$ cat src/rtl/memory_arbiter_pkg.sv
// Shared memory-interface types for the core's memory system.
// Holds the request function/mask encodings plus the arbiter's state and owner enums.
package Bundle;

  typedef enum logic {
    M_XRD = 1'b0,
    M_XWR = 1'b1
  } MemoryWriteSignal;

  typedef enum logic [2:0] {
    MT_X  = 3'd0,
    MT_B  = 3'd1,
    MT_H  = 3'd2,
    MT_W  = 3'd3,
    MT_BU = 3'd4,
    MT_HU = 3'd5
  } MemoryMaskType;

  typedef enum logic [1:0] {
    IDLE   = 2'd0,
    BUSY_I = 2'd1,
    BUSY_D = 2'd2
  } ArbState;

  typedef enum logic {
    OWN_I = 1'b0,
    OWN_D = 1'b1
  } ArbOwner;

endpackage

$ cat src/rtl/memory_arbiter.sv
// Arbitrates instruction fetch and data accesses onto one single-port memory.
// Only one transaction is outstanding at a time, and conflicts alternate between the two requesters.
module memory_arbiter
  import Bundle::*;
(
  input  logic             clk,
  input  logic             reset,
  input  logic             imem_req_valid,
  input  logic [31:0]      imem_req_addr,
  output logic             imem_req_ready,
  output logic             imem_resp_valid,
  output logic [31:0]      imem_resp_data,
  input  logic             dmem_req_valid,
  input  logic [31:0]      dmem_req_addr,
  input  MemoryWriteSignal dmem_req_fcn,
  input  MemoryMaskType    dmem_req_typ,
  input  logic [31:0]      dmem_req_wdata,
  output logic             dmem_req_ready,
  output logic             dmem_resp_valid,
  output logic [31:0]      dmem_resp_data,
  output logic             mem_req_valid,
  input  logic             mem_req_ready,
  output logic [31:0]      mem_req_addr,
  output MemoryWriteSignal mem_req_fcn,
  output MemoryMaskType    mem_req_typ,
  output logic [31:0]      mem_req_wdata,
  input  logic             mem_resp_valid,
  input  logic [31:0]      mem_resp_data,
  output logic             cmiss_stall
);

  ArbState state;
  ArbOwner last_owner;

  logic idle;
  logic busy;
  logic any_req;
  logic grant_d;
  logic transfer;

  // Every output is qualified by reset, so holding reset low forces all outputs to zero at once.
  always_comb begin
    idle     = reset && (state == IDLE);
    busy     = reset && (state != IDLE);
    any_req  = imem_req_valid || dmem_req_valid;
    grant_d  = dmem_req_valid && !(imem_req_valid && (last_owner == OWN_D));
    transfer = idle && any_req && mem_req_ready;

    mem_req_valid = idle && any_req;
    mem_req_addr  = 32'd0;
    mem_req_fcn   = M_XRD;
    mem_req_typ   = MT_X;
    mem_req_wdata = 32'd0;
    if (mem_req_valid) begin
      if (grant_d) begin
        mem_req_addr  = dmem_req_addr;
        mem_req_fcn   = dmem_req_fcn;
        mem_req_typ   = dmem_req_typ;
        mem_req_wdata = dmem_req_wdata;
      end else begin
        mem_req_addr = imem_req_addr;
        mem_req_typ  = MT_W;
      end
    end

    dmem_req_ready = idle && grant_d && mem_req_ready;
    imem_req_ready = idle && imem_req_valid && !grant_d && mem_req_ready;

    imem_resp_valid = busy && (state == BUSY_I) && mem_resp_valid;
    dmem_resp_valid = busy && (state == BUSY_D) && mem_resp_valid;
    imem_resp_data  = imem_resp_valid ? mem_resp_data : 32'd0;
    dmem_resp_data  = dmem_resp_valid ? mem_resp_data : 32'd0;

    cmiss_stall = (busy && !mem_resp_valid)
               || (idle && any_req && !transfer)
               || (idle && imem_req_valid && dmem_req_valid);
  end

  // The owner flop remembers who won last, so the next conflict goes to the other side.
  always_ff @(posedge clk or negedge reset) begin
    if (!reset) begin
      state      <= IDLE;
      last_owner <= OWN_I;
    end else begin
      case (state)
        IDLE: begin
          if (transfer) begin
            state      <= grant_d ? BUSY_D : BUSY_I;
            last_owner <= grant_d ? OWN_D : OWN_I;
          end
        end
        BUSY_I, BUSY_D: begin
          if (mem_resp_valid) state <= IDLE;
        end
        default: state <= IDLE;
      endcase
    end
  end

endmodule

$ cat config.mk
export PLATFORM = asap7
export DESIGN_NAME = memory_arbiter
export DESIGN_NICKNAME = d
export VERILOG_FILES = /design/src/rtl/memory_arbiter_pkg.sv /design/src/rtl/memory_arbiter.sv
export SDC_FILE = /design/constraint.sdc
export NUM_CORES = 1
export LEC_CHECK = 0
export CAP_MARGIN = 10
export CORE_UTILIZATION = 35
export CORNER = TC
export CTS_BUF_LIST = BUFx4_ASAP7_75t_R BUFx8_ASAP7_75t_R BUFx16f_ASAP7_75t_R
export DETAILED_ROUTE_END_ITERATION = 6
export DONT_BUFFER_PORTS = 1
export GPL_TIMING_DRIVEN = 0
export PLACE_DENSITY = 0.57
export SYNTH_ARGS = -nofsm -noshare
export SYNTH_HDL_FRONTEND = slang
export SYNTH_SLANG_ARGS = --single-unit
export TNS_END_PERCENT = 30
$ cat constraint.sdc
# times in ps, capacitances in fF
create_clock -name clk -period 370 [get_ports clk]
set_input_delay 55.5 -clock clk [delete_from_list [all_inputs] [get_ports clk]]
set_output_delay 55.5 -clock clk [all_outputs]
set_load 2 [all_outputs]
# [After elaboration in Yosys (flattened, before gate mapping)]
# Index checks and enable logic that the tools add are counted.
[op_classes] muxes=15 reduce_logical=30 n_eq_ne=4
[ops] op="two-way mux 32 bit" n=6
[ops] op="logical AND 1 bit" n=18
[ops] op="two-way mux 2 bit" n=3
[ops] op="two-way mux 3 bit" n=2
[ops] op="logical NOT 1 bit" n=4
[ops] op="inequality test 2 bit, second input constant" n=2
[ops] op="case mux 2 bit (2 select lines)" n=1
[ops] op="AND reduction 2 bit" n=2
[ops] op="logical OR 1 bit" n=3
[ops] op="two-way mux 1 bit" n=3
[ops] op="equality test 2 x 1 -> 1 bit, second input constant" n=1
[ops] op="equality test 2 bit, second input constant" n=1
[ops] op="logical NOT 2 bit" n=1
[ops] op="nonzero test 2 bit" n=1
[ops] op="OR reduction 2 bit" n=1
[totals] out_inout_bits=138 ff_bits=3 inputBits=138

# [Logic depth before layout (Yosys ltp)]
# Gate-level depths: netlist of run 1.
[depth] ltp_word=8 depth_mapped=6 mapped_depth_nobuf=4

# [Least setup slack after synthesis of run 1]
# Ideal clock, no wire load.
[synth_timing] path_kind="register to output" startpoint="register state[0]" endpoint="output port mem_req_addr[10]" path_stages_with_launch=6 t_arrival_ps=205.4 required_ps=314.5 path_slack_ps=109.1 path_cell_list="DFFASRHQNx1 > AND3x4 > OA21x2 > BUFx6f > BUFx6f > OA21x2"
[synth_between] elab_chain_len=4
[synth_rtl] item="from (decl)" line="memory_arbiter.sv:32" source="ArbState state;"
[synth_rtl] item="from (signal assigned)" line="memory_arbiter.sv:88" source="state <= grant_d ? BUSY_D : BUSY_I;"
[synth_rtl] item="logical NOT 2 bit" line="memory_arbiter.sv:43" source="idle = reset && (state == IDLE);"
[synth_rtl] item="logical AND 1 bit" line="memory_arbiter.sv:43"
[synth_rtl] item="logical AND 1 bit" line="memory_arbiter.sv:49" source="mem_req_valid = idle && any_req;"
[synth_rtl] item="two-way mux 32 bit" line="memory_arbiter.sv:54" source="if (mem_req_valid) begin"
[synth_rtl] item="to (decl)" line="memory_arbiter.sv:23" source="output logic [31:0] mem_req_addr,"
# Every way passes these cells.

# [Worst setup path after layout of run 1]
[layout_timing] startpoint="register state[0]" endpoint="output port imem_resp_data[28]"
[layout_between] elab_chain_len=5
[layout_rtl] item="nonzero test 2 bit" line="memory_arbiter.sv:44" source="busy = reset && (state != IDLE);"
[layout_rtl] item="logical AND 1 bit" line="memory_arbiter.sv:44"
[layout_rtl] item="logical AND 1 bit * (2 in a row)" line="memory_arbiter.sv:69" source="imem_resp_valid = busy && (state == BUSY_I) && mem_resp_valid;"
[layout_rtl] item="via imem_resp_valid" line="memory_arbiter.sv:11" source="output logic imem_resp_valid,"
[layout_rtl] item="two-way mux 32 bit *" line="memory_arbiter.sv:71" source="imem_resp_data = imem_resp_valid ? mem_resp_data : 32'd0;"
[layout_rtl] item="to (decl)" line="memory_arbiter.sv:12" source="output logic [31:0] imem_resp_data,"
# Mark *: on every way through the listed nets, which the timed path passes. The rest lies on a longest branch.

==> flow_summary.toml, run 1 <==
[floorplanning]
ios = 276
start_util = 0.369
dieWidth_um = 10.2
core_um2 = 63.4
die_h_um = 10.2
num_rows = 29
dieArea_um2 = 104

[cts]
clkTransAtPathRegs_ps = 10
postCtsSetupBuffers = 0
htreeDepth = 1
tritoncts = "built"
clk_latency_ps = 44
cts_root_buffer = "BUFx4"
numClockSinks = 3
cts_buffers = 3
clk_path_buf_depth = 2

[timing]
fin_crit_ps = 325
rsz0062_at_grt = "false"
finalSetupViolCount = 0
fmax_ghz = 3.08
drv_slew = 0
clock_skew_ps = 0.633
finalSetupTns_ps = 0
relSlewSlack = 0.799
worst_pin_slew_ps = 64.3
hold_viol_final = 0
finalCritPeriodShare = 0.878

[logic_synthesis]
synth-seq-area-share = 0.0486
synth-seq-cells = 3
synth_warnings = 1
yosysUniqueCellTypes = 19
synthCells = 249
synth.avg_cell_area_um2 = 0.0940
mappedNetlistArea_um2 = 23.4

[placement]
dpl-instance-area_um2 = 25.2
dp_hpwl_um = 748
gp_congestion = 0.583
portBuffers = 0

[detailed_routing]
drt.antenna.violating_nets = 0
m4RoutedLength_um = 198
avgViaCountPerCell = 7.28
dr_wl_m3_um = 288
vias = 2285
drt_pass1_iterations = 4
avgRoutedWirePerCell_um = 2.65
drt_iter0_drc = 33
drc = 0
wl_um = 833
wl_m2_um = 207

[layout]
drive_above_1_share = 0.770
layout_common_cells = "AND2x2, OA21x2, AND3x1"
final_common_cell = "AND2x2"
nets = 395
syn2layout_area_growth_pct = 9.66
n_antenna_cell = 0
fin_area_um2 = 25.7

[global_routing]
track_usage = 0.0903
grt_pass1_wl_mm = 1.17
grt_overflow = 0
grt_max_degree = 11
grt_pass1_vias = 2375

[critical_path]
cp-start-kind = "flop"
end_kind = "primary output"
path_class = "reg2out"
cp_data_required_time_ps = 315
cp_max_fo = 10
worstPathArrival_ps = 269

[status]
status = "finished, final reports clean"

[flow_run]
max_cap_violations = 0

[min_path]
holdCritPathClass = "in2async"

[power_and_ir_drop]
p_per_area_nw_per_um2 = 4820
p_leak_nw = 27.7
vdd_drop_max_mv = 0.874
==> final timing paths <==
path | depth (start not counted) | endpoint | slack, ps | from
max | 4 | imem_resp_data[28] | 45 | state[0]$_DFFE_PN0P_
min | 1 | state[1]$_DFFE_PN0P_ | 3 | reset
max reg2reg | 5 | last_owner$_DFFE_PN0P_ | 151 | state[0]$_DFFE_PN0P_
min reg2reg | 1 | state[1]$_DFFE_PN0P_ | 88 | state[0]$_DFFE_PN0P_
max in group asynchronous | 1 | last_owner$_DFFE_PN0P_ | 354 | reset
min in group clk | 1 | state[0]$_DFFE_PN0P_ | 24 | imem_req_valid
==> what timing repair did <==
item,CTS,global route
hold buffers,1,0
hold endpoints to repair,3,0
gates resized for setup,0,0
==> cell families (layout without fill, tap and decap cells) <==
kind of cell	Yosys count	after routing	synth area share
other	1	3	0.00187
AND/OR/NAND/NOR	175	175	0.662
AO/OA/AOI/OAI	41	41	0.181
buffers and inverters	29	34	0.106
flip-flops	3	3	0.0486
==> final cells by class <==
cell class | instances | area, um^2
Buffer | 24 | 2.26
Clock buffer | 4 | 0.408
Fill cell | 327 | 37.8
Inverter | 5 | 0.219
Multi-Input combinational cell | 216 | 19.7
Sequential cell | 3 | 1.14
Tap cell | 58 | 1.69
Tie cell | 3 | 0.131
Timing Repair Buffer | 1 | 0.0729
==> Yosys cell counts (all sizes together) <==
master,count,area [um^2]
OR3,1,0.0875
TIEHI,1,0.0437
OA21,37,3.78
AO33,1,0.146
DFFASRHQN,3,1.14
AND3,36,3.27
AND4,5,0.510
BUF,24,2.26
INV,5,0.219
OAI21,1,0.117
AND2,129,11.3
NOR2,3,0.262
AO21,1,0.0875
AO32,1,0.117
NAND2,1,0.0875
==> routing by layer <==
metal  vias to the layer above  global-route usage  part of all wire
M7                           -                   0                 0
M6                           0                   0                 0
M5                           0              0.0764              0.17
M4                         147              0.0939              0.24
M3                         322               0.147              0.35
M2                         996               0.140              0.25
M1                         820                   -                 -
==> through the flow <==
step	utilization	total power, mW	std cells	setup WS [ps]	hold WS (ps)
2_1_floorplan	-	0.0927	251	109	34.3
3_3_place_gp	0.397	0.0995	309	93.4	34.8
3_5_place_dp	0.397	0.0999	309	89.3	34.8
4_1_cts	0.405	0.125	314	40.6	2.92
5_1_grt	0.405	0.129	314	33.2	2.75
6_report	0.405	0.124	314	45.2	3.24
==> critical path, cell delays in order, from the launching register on <==
cell	delay, ps
DFFASRHQNx1	80
INVx1	22
AND4x1	48
BUFx2	41
AND2x2	31
==> sequential cells by signal, indices dropped and copies added, names as in the netlist <==
register	cells
state	2
last_owner	1
==> power breakdown <==
group	internal [mW]	switching (mW)	total, mW
Sequential	0.00909	0.00203	0.0111
Clock	0.0191	0.00508	0.0241
Combinational	0.0433	0.0451	0.0884
(Power assumes the default switching activity.)
==> run 2, diff against run 1 <==
==> constraint.sdc (replaced) <==
# times in ps, capacitances in fF
create_clock -name clk -period 370 [get_ports clk]
set_input_delay 18.5 -clock clk [delete_from_list [all_inputs] [get_ports clk]]
set_output_delay 18.5 -clock clk [all_outputs]
set_load 2 [all_outputs]
==> run 2 against run 1 <==
Against the previous run: core utilization up 0.92 points; die area is the same; sequential share of layout area fell by 0.098 points; clock power about the same; power is 1.6% higher; first-iteration DRC count increased by 30%; final area grew 2.3%; maximum frequency is 12% higher; hold slack improved by 9.8 ps; register-to-register slack got worse by 14 ps; sequential power is essentially flat; final cell count increased by 2.5%; largest power group unchanged; highest routed layer unchanged.
==> flow_summary.toml, run 2 (synthesis gave the netlist of run 1 again) <==
[layout]
largest_reg_flops = 2
largest-register = "state"
final_common_cell = "AND2x2"
layout_common_cells = "AND2x2, OA21x2, AND3x1"
drive_above_1_share = 0.777
syn2layout_area_growth_pct = 12.1
n_antenna_cell = 0
fin_cells = 322
largestRegisters = "state x2, last_owner x1"
nets = 403
final_util = 0.414

[cts]
cts_buffers = 3
clk_path_buf_depth = 2
numClockSinks = 3
tritoncts = "built"
postCtsSetupBuffers = 0
cts_root_buffer = "BUFx4"
clkTransAtPathRegs_ps = 10
htreeDepth = 1
clk_latency_ps = 44

[floorplanning]
dieArea_um2 = 104
num_rows = 29
core_um2 = 63.4
ios = 276
start_util = 0.369
dieWidth_um = 10.2
die_h_um = 10.2

[global_routing]
grt_overflow = 0
grt_pass1_vias = 2423
use_m2 = 0.143
globalRoutem4Util = 0.0923
busiest_layer = "M3"
grt_pass1_wl_mm = 1.19
grt_use_m3 = 0.152
grt_max_degree = 11
track_usage = 0.0920

[detailed_routing]
avgRoutedWirePerCell_um = 2.63
drt_iter0_drc = 43
drt.antenna.violating_nets = 0
drc = 0
wl_um = 846
drt_pass1_iterations = 2
avgViaCountPerCell = 7.25
vias = 2333

[power_and_ir_drop]
swShare = 0.421
clockPowerShare = 0.193
switchingPower_mw = 0.0529
p_leak_nw = 28.3
internal-power_mw = 0.0727
p_seq_frac = 0.088
combinationalPowerShare = 0.719
power_mw = 0.126
p_per_area_nw_per_um2 = 4790
vdd_drop_max_mv = 0.876

[critical_path]
cp_max_fo = 10
crit_path_max_incr_delay_ps = 81
cp-start-kind = "flop"
path_cells = "INVx1 > AND4x1 > BUFx2 > AND2x2"
path_class = "reg2out"
cp_data_required_time_ps = 352
end_kind = "primary output"
critPathSlowestCell = "DFFASRHQNx1"
worstPathArrival_ps = 270

[timing]
finalCritPeriodShare = 0.780
rsz0062_at_grt = "false"
finalSetupTns_ps = 0
fmax_ghz = 3.46
worst_pin_slew_ps = 63.7
hold_viol_final = 0
relSlewSlack = 0.801
finalSetupViolCount = 0
fin_crit_ps = 289
drv_slew = 0
setup_slack_ps = 81.2
clock_skew_ps = 0.646

[placement]
gp_congestion = 0.583
dp_slack_ps = 126
dp_hpwl_um = 748
portBuffers = 0
dp_cells = 309

[flow_run]
max_cap_violations = 0

[min_path]
holdCritPathClass = "in2reg"

[status]
status = "finished, final reports clean"
[run 2: cell types whose count changed in the layout (fill, tap and decap cells not counted)]
cell,change
BUFx2,+8
[run 2: timing repair]
item	CTS	global route
hold buffers	9	0
endpoints found under the hold margin	6	0
gates resized for setup	0	0
[run 2: final cells by class]
cell class              count  area, um^2
plain buffers              24        2.26
clock buffers               4       0.408
fillers                   333        37.2
inverters                   5       0.219
multi-input cells         216        19.7
flip-flops and latches      3        1.14
well taps                  58        1.69
tie cells                   3       0.131
repair buffers              9       0.656
[run 2: worst max-delay path, delay by kind of cell (launching register included)]
kind | cells | cell delay, ps
DFF | 1 | 81
and+or+nand+nor | 2 | 80
buffers and inverters | 2 | 64
[run 2: worst paths after layout]
check / startpoint / end / slack (ps) / cells past startpoint
worst max-delay path: state[0]$_DFFE_PN0P_ / imem_resp_data[24] / 81 / 4
worst min-delay path: mem_req_ready / last_owner$_DFFE_PN0P_ / 13 / 3
worst max register to register: last_owner$_DFFE_PN0P_ / state[0]$_DFFE_PN0P_ / 137 / 4
worst min register to register: last_owner$_DFFE_PN0P_ / last_owner$_DFFE_PN0P_ / 100 / 2
max in group asynchronous: reset / last_owner$_DFFE_PN0P_ / 340 / 4
min in group asynchronous: reset / state[1]$_DFFE_PN0P_ / 15 / 4
[run 2: per-layer routing]
layer	wire length (um)	part of all wire
M6	0	0
M4	193	0.23
M2	218	0.26
M3	293	0.35
M7	0	0
M5	142	0.17
[run 2: per-stage QoR]
step / instance area, um^2 / hold slack (ps)
final: 26.2 / 13.1
after CTS: 26.2 / 11.7
after global routing: 26.2 / 13.4
after floorplan: 23.5 / -2.66
after detailed placement: 25.2 / -2.20
after global placement: 25.2 / -2.23
[run 2: power by group through the flow]
stage / clock network (mW) / logic (mW) / registers [mW]
floorplan: 0 / 0.0817 / 0.0110
global placement: 0 / 0.0883 / 0.0112
finish: 0.0242 / 0.0903 / 0.0111
global route: 0.0250 / 0.0945 / 0.0113
CTS: 0.0244 / 0.0910 / 0.0111
detailed placement: 0 / 0.0886 / 0.0113
